==> src/rtl/mips_ctrl_pkg.sv <==
// Shared encodings for the multi-cycle MIPS control path: opcodes, functs, FSM states,
// pc_control and alu_control codes.
package mips_ctrl_pkg;

  localparam logic [5:0] OP_RTYPE = 6'h00;
  localparam logic [5:0] OP_J     = 6'h02;
  localparam logic [5:0] OP_BEQ   = 6'h04;
  localparam logic [5:0] OP_ADDI  = 6'h08;
  localparam logic [5:0] OP_LW    = 6'h23;
  localparam logic [5:0] OP_SW    = 6'h2B;

  localparam logic [5:0] FN_JR   = 6'h08;
  localparam logic [5:0] FN_ADD  = 6'h20;
  localparam logic [5:0] FN_ADDU = 6'h21;
  localparam logic [5:0] FN_SUB  = 6'h22;
  localparam logic [5:0] FN_SUBU = 6'h23;
  localparam logic [5:0] FN_AND  = 6'h24;
  localparam logic [5:0] FN_OR   = 6'h25;
  localparam logic [5:0] FN_XOR  = 6'h26;
  localparam logic [5:0] FN_NOR  = 6'h27;
  localparam logic [5:0] FN_SLT  = 6'h2A;

  typedef enum logic [2:0] {
    ST_RESET  = 3'd0,
    ST_FETCH  = 3'd1,
    ST_DECODE = 3'd2,
    ST_EXEC   = 3'd3,
    ST_MEM    = 3'd4,
    ST_WB     = 3'd5,
    ST_FAULT  = 3'd6
  } state_t;

  localparam logic [3:0] PC_HOLD   = 4'd0;
  localparam logic [3:0] PC_INCR   = 4'd1;
  localparam logic [3:0] PC_BRANCH = 4'd2;
  localparam logic [3:0] PC_JUMP   = 4'd3;
  localparam logic [3:0] PC_JR     = 4'd4;

  localparam logic [3:0] ALU_AND = 4'h0;
  localparam logic [3:0] ALU_OR  = 4'h1;
  localparam logic [3:0] ALU_ADD = 4'h2;
  localparam logic [3:0] ALU_XOR = 4'h3;
  localparam logic [3:0] ALU_SUB = 4'h6;
  localparam logic [3:0] ALU_SLT = 4'h7;
  localparam logic [3:0] ALU_NOR = 4'hC;

  function automatic logic is_known_op(input logic [5:0] op);
    return op inside {OP_RTYPE, OP_J, OP_BEQ, OP_ADDI, OP_LW, OP_SW};
  endfunction

endpackage

==> src/rtl/alu_func_decode.sv <==
// Combinational R-type funct -> alu_control mapping with an illegal-funct flag.
module alu_func_decode
  import mips_ctrl_pkg::*;
(
  input  logic [5:0] funct,
  output logic [3:0] alu_op,
  output logic       illegal
);

  always_comb begin
    alu_op  = ALU_ADD;
    illegal = 1'b0;
    case (funct)
      FN_ADD, FN_ADDU: alu_op = ALU_ADD;
      FN_SUB, FN_SUBU: alu_op = ALU_SUB;
      FN_AND:          alu_op = ALU_AND;
      FN_OR:           alu_op = ALU_OR;
      FN_XOR:          alu_op = ALU_XOR;
      FN_NOR:          alu_op = ALU_NOR;
      FN_SLT:          alu_op = ALU_SLT;
      FN_JR:           alu_op = ALU_ADD; // jr leaves from DECODE, never reaches EXEC
      default:         illegal = 1'b1;
    endcase
  end

endmodule

==> src/rtl/multicycle_control_unit.sv <==
// Multi-cycle MIPS sequencer sharing one req/ready memory port between fetch and data access.
// Define MCTRL_ILLEGAL_TRAP_EN to trap unknown opcodes/functs into FAULT instead of retiring them as NOPs.
module multicycle_control_unit
  import mips_ctrl_pkg::*;
#(
  parameter int MEM_TIMEOUT = 16,
  parameter int ALU_CTRL_W  = 4,
  parameter int PC_CTRL_W   = 4
) (
  input  logic                  clk,
  input  logic                  rst,
  input  logic [31:0]           instruction,
  input  logic                  alu_zero,
  input  logic                  mem_ready,
  output logic                  mem_req,
  output logic                  mem_wren,
  output logic                  mem_sel,
  output logic                  ir_wren,
  output logic [PC_CTRL_W-1:0]  pc_control,
  output logic                  reg_file_wren,
  output logic                  reg_file_rmux_select,
  output logic                  reg_file_dmux_select,
  output logic                  alu_mux_select,
  output logic [ALU_CTRL_W-1:0] alu_control,
  output logic                  retire,
  output logic                  fault
);

  localparam int CW = $clog2(MEM_TIMEOUT);
  localparam logic [CW-1:0] CNT_MAX = CW'(MEM_TIMEOUT - 1);

  state_t        state, next;
  logic [CW-1:0] wait_cnt;
  logic [5:0]    opcode, funct;
  logic [3:0]    func_alu, pc_op, alu_op;
  logic          func_illegal, is_rtype, is_jr, is_sw, illegal, timeout;
  logic          unused_ir;

  assign opcode    = instruction[31:26];
  assign funct     = instruction[5:0];
  assign unused_ir = ^instruction[25:6];
  assign is_rtype  = (opcode == OP_RTYPE);
  assign is_jr     = is_rtype && (funct == FN_JR);
  assign is_sw     = (opcode == OP_SW);
  assign illegal   = !is_known_op(opcode) || (is_rtype && func_illegal);
  assign timeout   = (wait_cnt == CNT_MAX);

  alu_func_decode u_func (
    .funct   (funct),
    .alu_op  (func_alu),
    .illegal (func_illegal)
  );

  always_ff @(posedge clk or negedge rst) begin
    if (!rst) state <= ST_RESET;
    else      state <= next;
  end

  // Counts stalled request cycles; any state change (completion, timeout, entry) clears it.
  always_ff @(posedge clk or negedge rst) begin
    if (!rst)
      wait_cnt <= '0;
    else if ((state == ST_FETCH || state == ST_MEM) && next == state)
      wait_cnt <= wait_cnt + 1'b1;
    else
      wait_cnt <= '0;
  end

  always_comb begin
    next                 = state;
    mem_req              = 1'b0;
    mem_wren             = 1'b0;
    mem_sel              = 1'b0;
    ir_wren              = 1'b0;
    pc_op                = PC_HOLD;
    reg_file_wren        = 1'b0;
    reg_file_rmux_select = 1'b0;
    reg_file_dmux_select = 1'b0;
    alu_mux_select       = 1'b0;
    alu_op               = ALU_AND;
    retire               = 1'b0;
    fault                = 1'b0;
    case (state)
      ST_RESET: next = ST_FETCH;
      ST_FETCH: begin
        mem_req = 1'b1;
        if (mem_ready) begin
          ir_wren = 1'b1;
          pc_op   = PC_INCR;
          next    = ST_DECODE;
        end else if (timeout) begin
          next = ST_FAULT;
        end
      end
      ST_DECODE: begin
        if (opcode == OP_J || is_jr) begin
          pc_op  = is_jr ? PC_JR : PC_JUMP;
          retire = 1'b1;
          next   = ST_FETCH;
        end else if (illegal) begin
`ifdef MCTRL_ILLEGAL_TRAP_EN
          next = ST_FAULT;
`else
          retire = 1'b1;
          next   = ST_FETCH;
`endif
        end else begin
          next = ST_EXEC;
        end
      end
      ST_EXEC: begin
        if (is_rtype) begin
          alu_op = func_alu;
          next   = ST_WB;
        end else if (opcode == OP_BEQ) begin
          alu_op = ALU_SUB;
          pc_op  = alu_zero ? PC_BRANCH : PC_HOLD;
          retire = 1'b1;
          next   = ST_FETCH;
        end else begin
          // only addi, lw and sw get past DECODE here
          alu_mux_select = 1'b1;
          alu_op         = ALU_ADD;
          next           = (opcode == OP_ADDI) ? ST_WB : ST_MEM;
        end
      end
      ST_MEM: begin
        mem_req  = 1'b1;
        mem_sel  = 1'b1;
        mem_wren = is_sw;
        if (mem_ready) begin
          retire = is_sw;
          next   = is_sw ? ST_FETCH : ST_WB;
        end else if (timeout) begin
          next = ST_FAULT;
        end
      end
      ST_WB: begin
        reg_file_wren        = 1'b1;
        reg_file_rmux_select = is_rtype;
        reg_file_dmux_select = (opcode == OP_LW);
        retire               = 1'b1;
        next                 = ST_FETCH;
      end
      ST_FAULT: fault = 1'b1;
      default:  next = ST_RESET;
    endcase
  end

  assign pc_control  = PC_CTRL_W'(pc_op);
  assign alu_control = ALU_CTRL_W'(alu_op);

endmodule

==> config.mk <==
export PLATFORM = ihp-sg13g2
export DESIGN_NAME = multicycle_control_unit
export DESIGN_NICKNAME = d
export VERILOG_FILES = /design/src/rtl/mips_ctrl_pkg.sv /design/src/rtl/alu_func_decode.sv /design/src/rtl/multicycle_control_unit.sv
export SDC_FILE = /design/constraint.sdc
export NUM_CORES = 1
export LEC_CHECK = 0
export ABC_AREA = 0
export ABC_CLOCK_PERIOD_IN_PS = 800
export BUFFER_PORTS_ARGS = -buffer_cell sg13g2_buf_2
export CAP_MARGIN = 20
export CORE_MARGIN = 18
export CORE_UTILIZATION = 25
export DETAILED_ROUTE_END_ITERATION = 8
export GPL_TIMING_DRIVEN = 0
export PLACE_DENSITY = 0.53
export SLEW_MARGIN = 15
export SYNTH_ARGS = -nofsm -noshare
export SYNTH_HDL_FRONTEND = slang
export SYNTH_SLANG_ARGS = --single-unit
==> constraint.sdc <==
create_clock -name clk -period 0.8 [get_ports clk]
set_input_delay 0.04 -clock clk [delete_from_list [all_inputs] [get_ports clk]]
set_output_delay 0.04 -clock clk [all_outputs]
set_load 0.01 [all_outputs]
==> reports/metrics.cfg, run 1 <==
[run_status]
status=finished, violations left
violations=setup timing

[worst_hold_path]
hold_start=mem_ready
holdPathEnd=state[0]
hold_path.class=input pin to flop
hold_path_depth=3

[worst_setup_path]
timing.rr.start=state[1]
path_class=flop to primary output
cp_cell_sequence=buf_8 > nand3b_1 > buf_2 > nor2_2 > nand3_1 > nor3_2 > nand2b_1 > buf_2
end_kind=primary output
arrival_ps=1040
path_max_fanout=2
start_kind=flop
critPathMostFrequentCell=buf_2
required_ps=760
cp_slowest_cell=dfrbpq_2
critPathMaxStageDelay_ps=200
r2r_slack_ps=-80
reg2regPathDepth=6
r2r-end=wait_cnt[0]

[die]
start_util_pct=25.93
ios=54
core_area_um2=4703
num_tap_cells=0
die_w_um=105.8
dieHeight_um=105.8
rows=18
dieArea_um2=11200

[power]
p_seq_share_pct=41.0
pwr_density_cell_nw_per_um2=989.7
leakage_nw=188.7
p_int_mw=1.153
switching_share_pct=33.18
power_mw=1.726
switchingPower_mw=0.5727
power_frac_comb_pct=49.9
clock_power_share_pct=9.1
peakVddDrop_mv=8.018

[flow_run]
cap_violations=0

[clock_network]
cts_max_level=1
cts_tree=done
cts_buffers=3
clkSinkCount=7
root_buffer=buf_2
clockBufferDepth=2
clock_latency_ps=150
cts.clk_slew.worst_paths_ps=40

[timing]
hold_violations=0
slew_violations=0
max_freq_mhz=930.1
clock_skew_ps=6.217
relSlewSlack_pct=89.93
min_period_ps=1075
final.setup.worst_slack_ps=-275.2
tightestPinTransition_ps=252.4
drv_fanout=0
rsz0062_at_grt=true
finalCritPeriodShare_pct=134.4
setup_violations=22

[yosys]
netlist.area_leader.share_pct=28.13
synth_fp_nets=136
yosys_warnings=1
yosysTopAreaCell=dfrbpq_1
synth_cells=100
avgSynthCellArea_um2=12.19
ys_types=27
synth-seq-cells=7
synth_area_leaders=dfrbpq_1 28%, nor2_1 8.9%, nor3_1 5.2%, o21ai_1 5.2%, nand2_1 4.8%
synth_seq_area_share_pct=28.13
synth_area_um2=1219

[grt]
grt_pass1_wl_um=5292
grt_max_degree=8
grt_pass1_vias=889
overflow=0
grt.total_usage_pct=4.289
antenna_found_initial=0

[route]
via_per_inst=5.579
drt_wl_total_um=3283
first_pass_iters=4
drt-initial-drc-count=44
wl_per_cell_um=22.64
vias=809
drc_errors=0
postRouteAntennaNets=0

[cells_and_area]
final_common_cell=buf_2
final_cell_mix=39 x buf_2, 11 x nor2_1, 7 x inv_1, 7 x o21ai_1, 6 x nor3_2
diodes=0
final.fill_count=336
drive_gt1_share_pct=45.52
area_growth_pct=43.01
fin_nets=182
final_area_um2=1744

[place]
place_area_um2=1530
hpwl_um=2657
io_buffers=32
pre_cts_slack_ps=-363.1
gp_congestion=0.5457

## what timing repair did
action	in CTS	in global routing
pin swaps	9	8
gates resized for setup	17	11
endpoints found under the setup margin	23	24
setup buffers	5	4
hold buffers	0	0
## flip-flops by register name, summed over array words and instances (netlist names)
register,cells
state,3
wait_cnt,4
## layer usage
layer | wire (µm) | share of wire, % | track usage [%]
Metal2 | 1707 | 52 | 10.69
Metal5 | 0 | 0 | 0
Metal4 | 73 | 2.2 | 0.08838
Metal3 | 1501 | 46 | 6.854
## power by group through the flow
stage	combinational [mW]	sequential, mW	clock [mW]
2_1_floorplan	0.422	0.667	0
3_3_place_gp	0.649	0.685	0
3_5_place_dp	0.664	0.682	0
4_1_cts	0.780	0.708	0.163
5_1_grt	0.949	0.717	0.181
6_report	0.862	0.707	0.157
## cell type report
class,instances,area (µm²),share of cell area [%]
Tie cell,1,7.258,0.4162
Multi-Input combinational cell,82,880.0,50.47
Buffer,1,7.258,0.4162
Clock inverter,1,5.443,0.3122
Sequential cell,7,350.2,20.08
Inverter,8,47.17,2.706
Clock buffer,3,27.22,1.561
Timing Repair Buffer,42,419.1,24.04
## synth_stat cells (all sizes together)
cell type and n:
nand2b 5, a21oi 5, or4 1, nand3 5, nor3 8, buf 2
a221oi 2, and2 5, tielo 1, dfrbpq 7, nand2 8, nand3b 2
and3 2, nor4 5, o21ai 7, nor2 15, xnor2 2, xor2 2
nand4 1, nor2b 5, and4 1, a21o 1, inv 8
## worst max-delay path by stage
| stage | from | end | slack [ps] |
|---|---|---|---|
| floorplan | state[1] | alu_control[2] | -60 |
| global placement | state[2] | pc_control[1] | -210 |
| detailed placement | state[1] | pc_control[1] | -360 |
| CTS | state[1] | alu_control[2] | -300 |
| global route | state[1] | alu_control[2] | -370 |
| finish | state[1] | alu_control[2] | -280 |
## metrics by stage
step           utilization [%]  hold WS [ps]  instances  setup TNS (ps)
2_1_floorplan                -         111.5        100          -73.97
3_3_place_gp             32.37         258.6        132           -1210
3_5_place_dp             32.52         269.9        133           -2790
4_1_cts                  35.26         104.0        141           -2802
5_1_grt                  37.08         115.2        145           -4270
6_report                 37.08         107.3        145           -2632
## cells by family (layout without fill, tap and decap cells)
group / Yosys count / in the layout / share of synthesized area [%]
other cells: 1 / 1 / 0.5952
flops: 7 / 7 / 28.13
simple gates: 63 / 63 / 47.92
buf+inv: 10 / 55 / 6.250
xor+xnor: 4 / 4 / 4.762
compound gates: 15 / 15 / 12.35
## worst max-delay path: cells and delay by family, from the launching register on
| family | cells | cell delay, ps |
|---|---|---|
| AND/OR/NAND/NOR | 5 | 420 |
| buffers and inverters | 3 | 250 |
| flip-flops | 1 | 200 |
Power figures use the tool's default switching activity.
==> run 2, diff against run 1 <==
- CTS_BUF_LIST: default -> sg13g2_buf_4 sg13g2_buf_8
==> run 2 against run 1 <==
Compared with the run above:
- the flow still finishes with violations (setup timing)
- sequential cell count stayed put
- design area is 2.2% higher
- maximum frequency is 1.0% lower
- total power is 2.8% higher
- clock power is 42% higher
- sequential share of layout area is 0.53 points lower
- largest power group unchanged
==> reports/metrics.cfg, run 2 (synthesis results as in run 1) <==
[die]
dieArea_um2=11200
num_tap_cells=0
die_w_um=105.8
ios=54
rows=18
core_area_um2=4703
start_util_pct=25.93
dieHeight_um=105.8

[timing]
setup_violations=22
drv_fanout=0
hold_violations=0
finalCritPeriodShare_pct=135.8
hold_slack_ps=106.0
final.setup.worst_slack_ps=-286.1
clock_skew_ps=3.212
min_period_ps=1086
slew_violations=0
max_freq_mhz=920.7
relSlewSlack_pct=94.07
tns_ps=-3090
rsz0062_at_grt=true
tightestPinTransition_ps=148.6

[worst_setup_path]
start_kind=flop
cp_cell_sequence=buf_8 > nand3b_1 > buf_2 > nor2_2 > nand3_1 > nor3_2 > nand2b_1 > buf_2
path_class=flop to primary output
cp_slowest_cell=dfrbpq_2
reg2regPathDepth=6
critPathMaxStageDelay_ps=200
critical_path_depth=8
path_max_fanout=3
critPathMostFrequentCell=buf_2
end_kind=primary output
required_ps=760
arrival_ps=1050
path_buf_inv=3
crit_family=simple AND/OR/NAND/NOR gates

[cells_and_area]
area_growth_pct=46.13
final_cell_count_no_fill=150
fin_nets=187
final_cell_mix=37 x buf_2, 10 x nor2_1, 8 x buf_1
top_regs=wait_cnt: 4 flops, state: 3 flops
largest_reg_flops=4
diodes=0
final.fill_count=339
final_common_cell=buf_2
drive_gt1_share_pct=44.00
regMostFlops=wait_cnt

[clock_network]
cts.clk_slew.worst_paths_ps=30
root_buffer=buf_4
clkSinkCount=7
cts_buffers=3
clock_latency_ps=160
cts_tree=done
clockBufferDepth=2
cts_max_level=1
hold_buffers=0

[route]
drt-initial-drc-count=53
vias=823
via_per_inst=5.487
drt_wl_total_um=3379
wl_per_cell_um=22.53
drc_errors=0
postRouteAntennaNets=0
first_pass_iters=4

[grt]
grt_pass1_wl_um=5284
overflow=0
grt.total_usage_pct=4.261
grt_max_degree=8
grt_pass1_vias=888
antenna_found_initial=0

[power]
leakage_nw=186.5
peakVddDrop_mv=5.327
pwr_density_cell_nw_per_um2=996.1

[place]
io_buffers=32
hpwl_um=2657
gp_congestion=0.5457
dp.cells=133

[worst_hold_path]
hold_path_depth=3
hold_path.class=input pin to flop

[run_status]
status=finished, violations left
violations=setup timing

[flow_run]
cap_violations=0

==> run 2: changes by cell type in the layout (fill, tap and decap cells not counted), sizes merged <==
cell	delta
buf	+5
==> run 2: metal layers <==
layer	global-route usage, %	up-vias	wire (µm)
Metal5	0	-	0
Metal4	0.08838	0	33
Metal3	6.755	8	1533
Metal2	10.69	365	1813
Metal1	-	450	-
==> run 2: layout make-up <==
class / instances / area (µm²) / share of cell area [%]
plain buffers: 1 / 7.258 / 0.4073
repair buffers: 47 / 448.2 / 25.15
multi-input cells: 82 / 874.5 / 49.08
flip-flops and latches: 7 / 348.4 / 19.55
clock inverters: 1 / 5.443 / 0.3055
inverters: 8 / 47.17 / 2.648
clock buffers: 3 / 43.55 / 2.444
tie cells: 1 / 7.258 / 0.4073
==> run 2: worst paths after layout <==
path | start | endpoint | slack [ps]
min | mem_ready | state[0] | 110
max reg2reg | state[0] | wait_cnt[0] | -100
min reg2reg | wait_cnt[0] | wait_cnt[0] | 310
max in group asynchronous | rst | state[2] | 660
min in group asynchronous | rst | wait_cnt[1] | 120
max | state[1] | alu_control[2] | -290
==> run 2: through the flow <==
stage / total power, mW / setup slack [ps] / util [%] / area (µm²)
after CTS: 1.677 / -308.9 / 35.22 / 1657
after global routing: 1.897 / -367.2 / 37.89 / 1782
final: 1.775 / -286.1 / 37.89 / 1782
after detailed placement: 1.346 / -363.1 / 32.52 / 1530
after floorplan: 1.089 / -59.08 / - / 1232
after global placement: 1.335 / -207.3 / 32.37 / 1522
==> run 2: timing repair <==
| item | 4_1_cts | 5_1_grt |
|---|---|---|
| pin swaps | 8 | 10 |
| setup buffers | 5 | 9 |
| gates resized for setup | 14 | 11 |
| endpoints found under the setup margin | 23 | 24 |
==> run 2: worst min-delay path, stage by stage <==
cell and delay, ps:
buf_2 80, nor2_1 70, a221oi_1 40
==> run 2: power breakdown <==
part / internal (mW) / total [mW] / switching, mW
Clock: 0.141 / 0.223 / 0.0819
Combinational: 0.437 / 0.857 / 0.419
Sequential: 0.618 / 0.695 / 0.0773
Total: 1.20 / 1.77 / 0.579
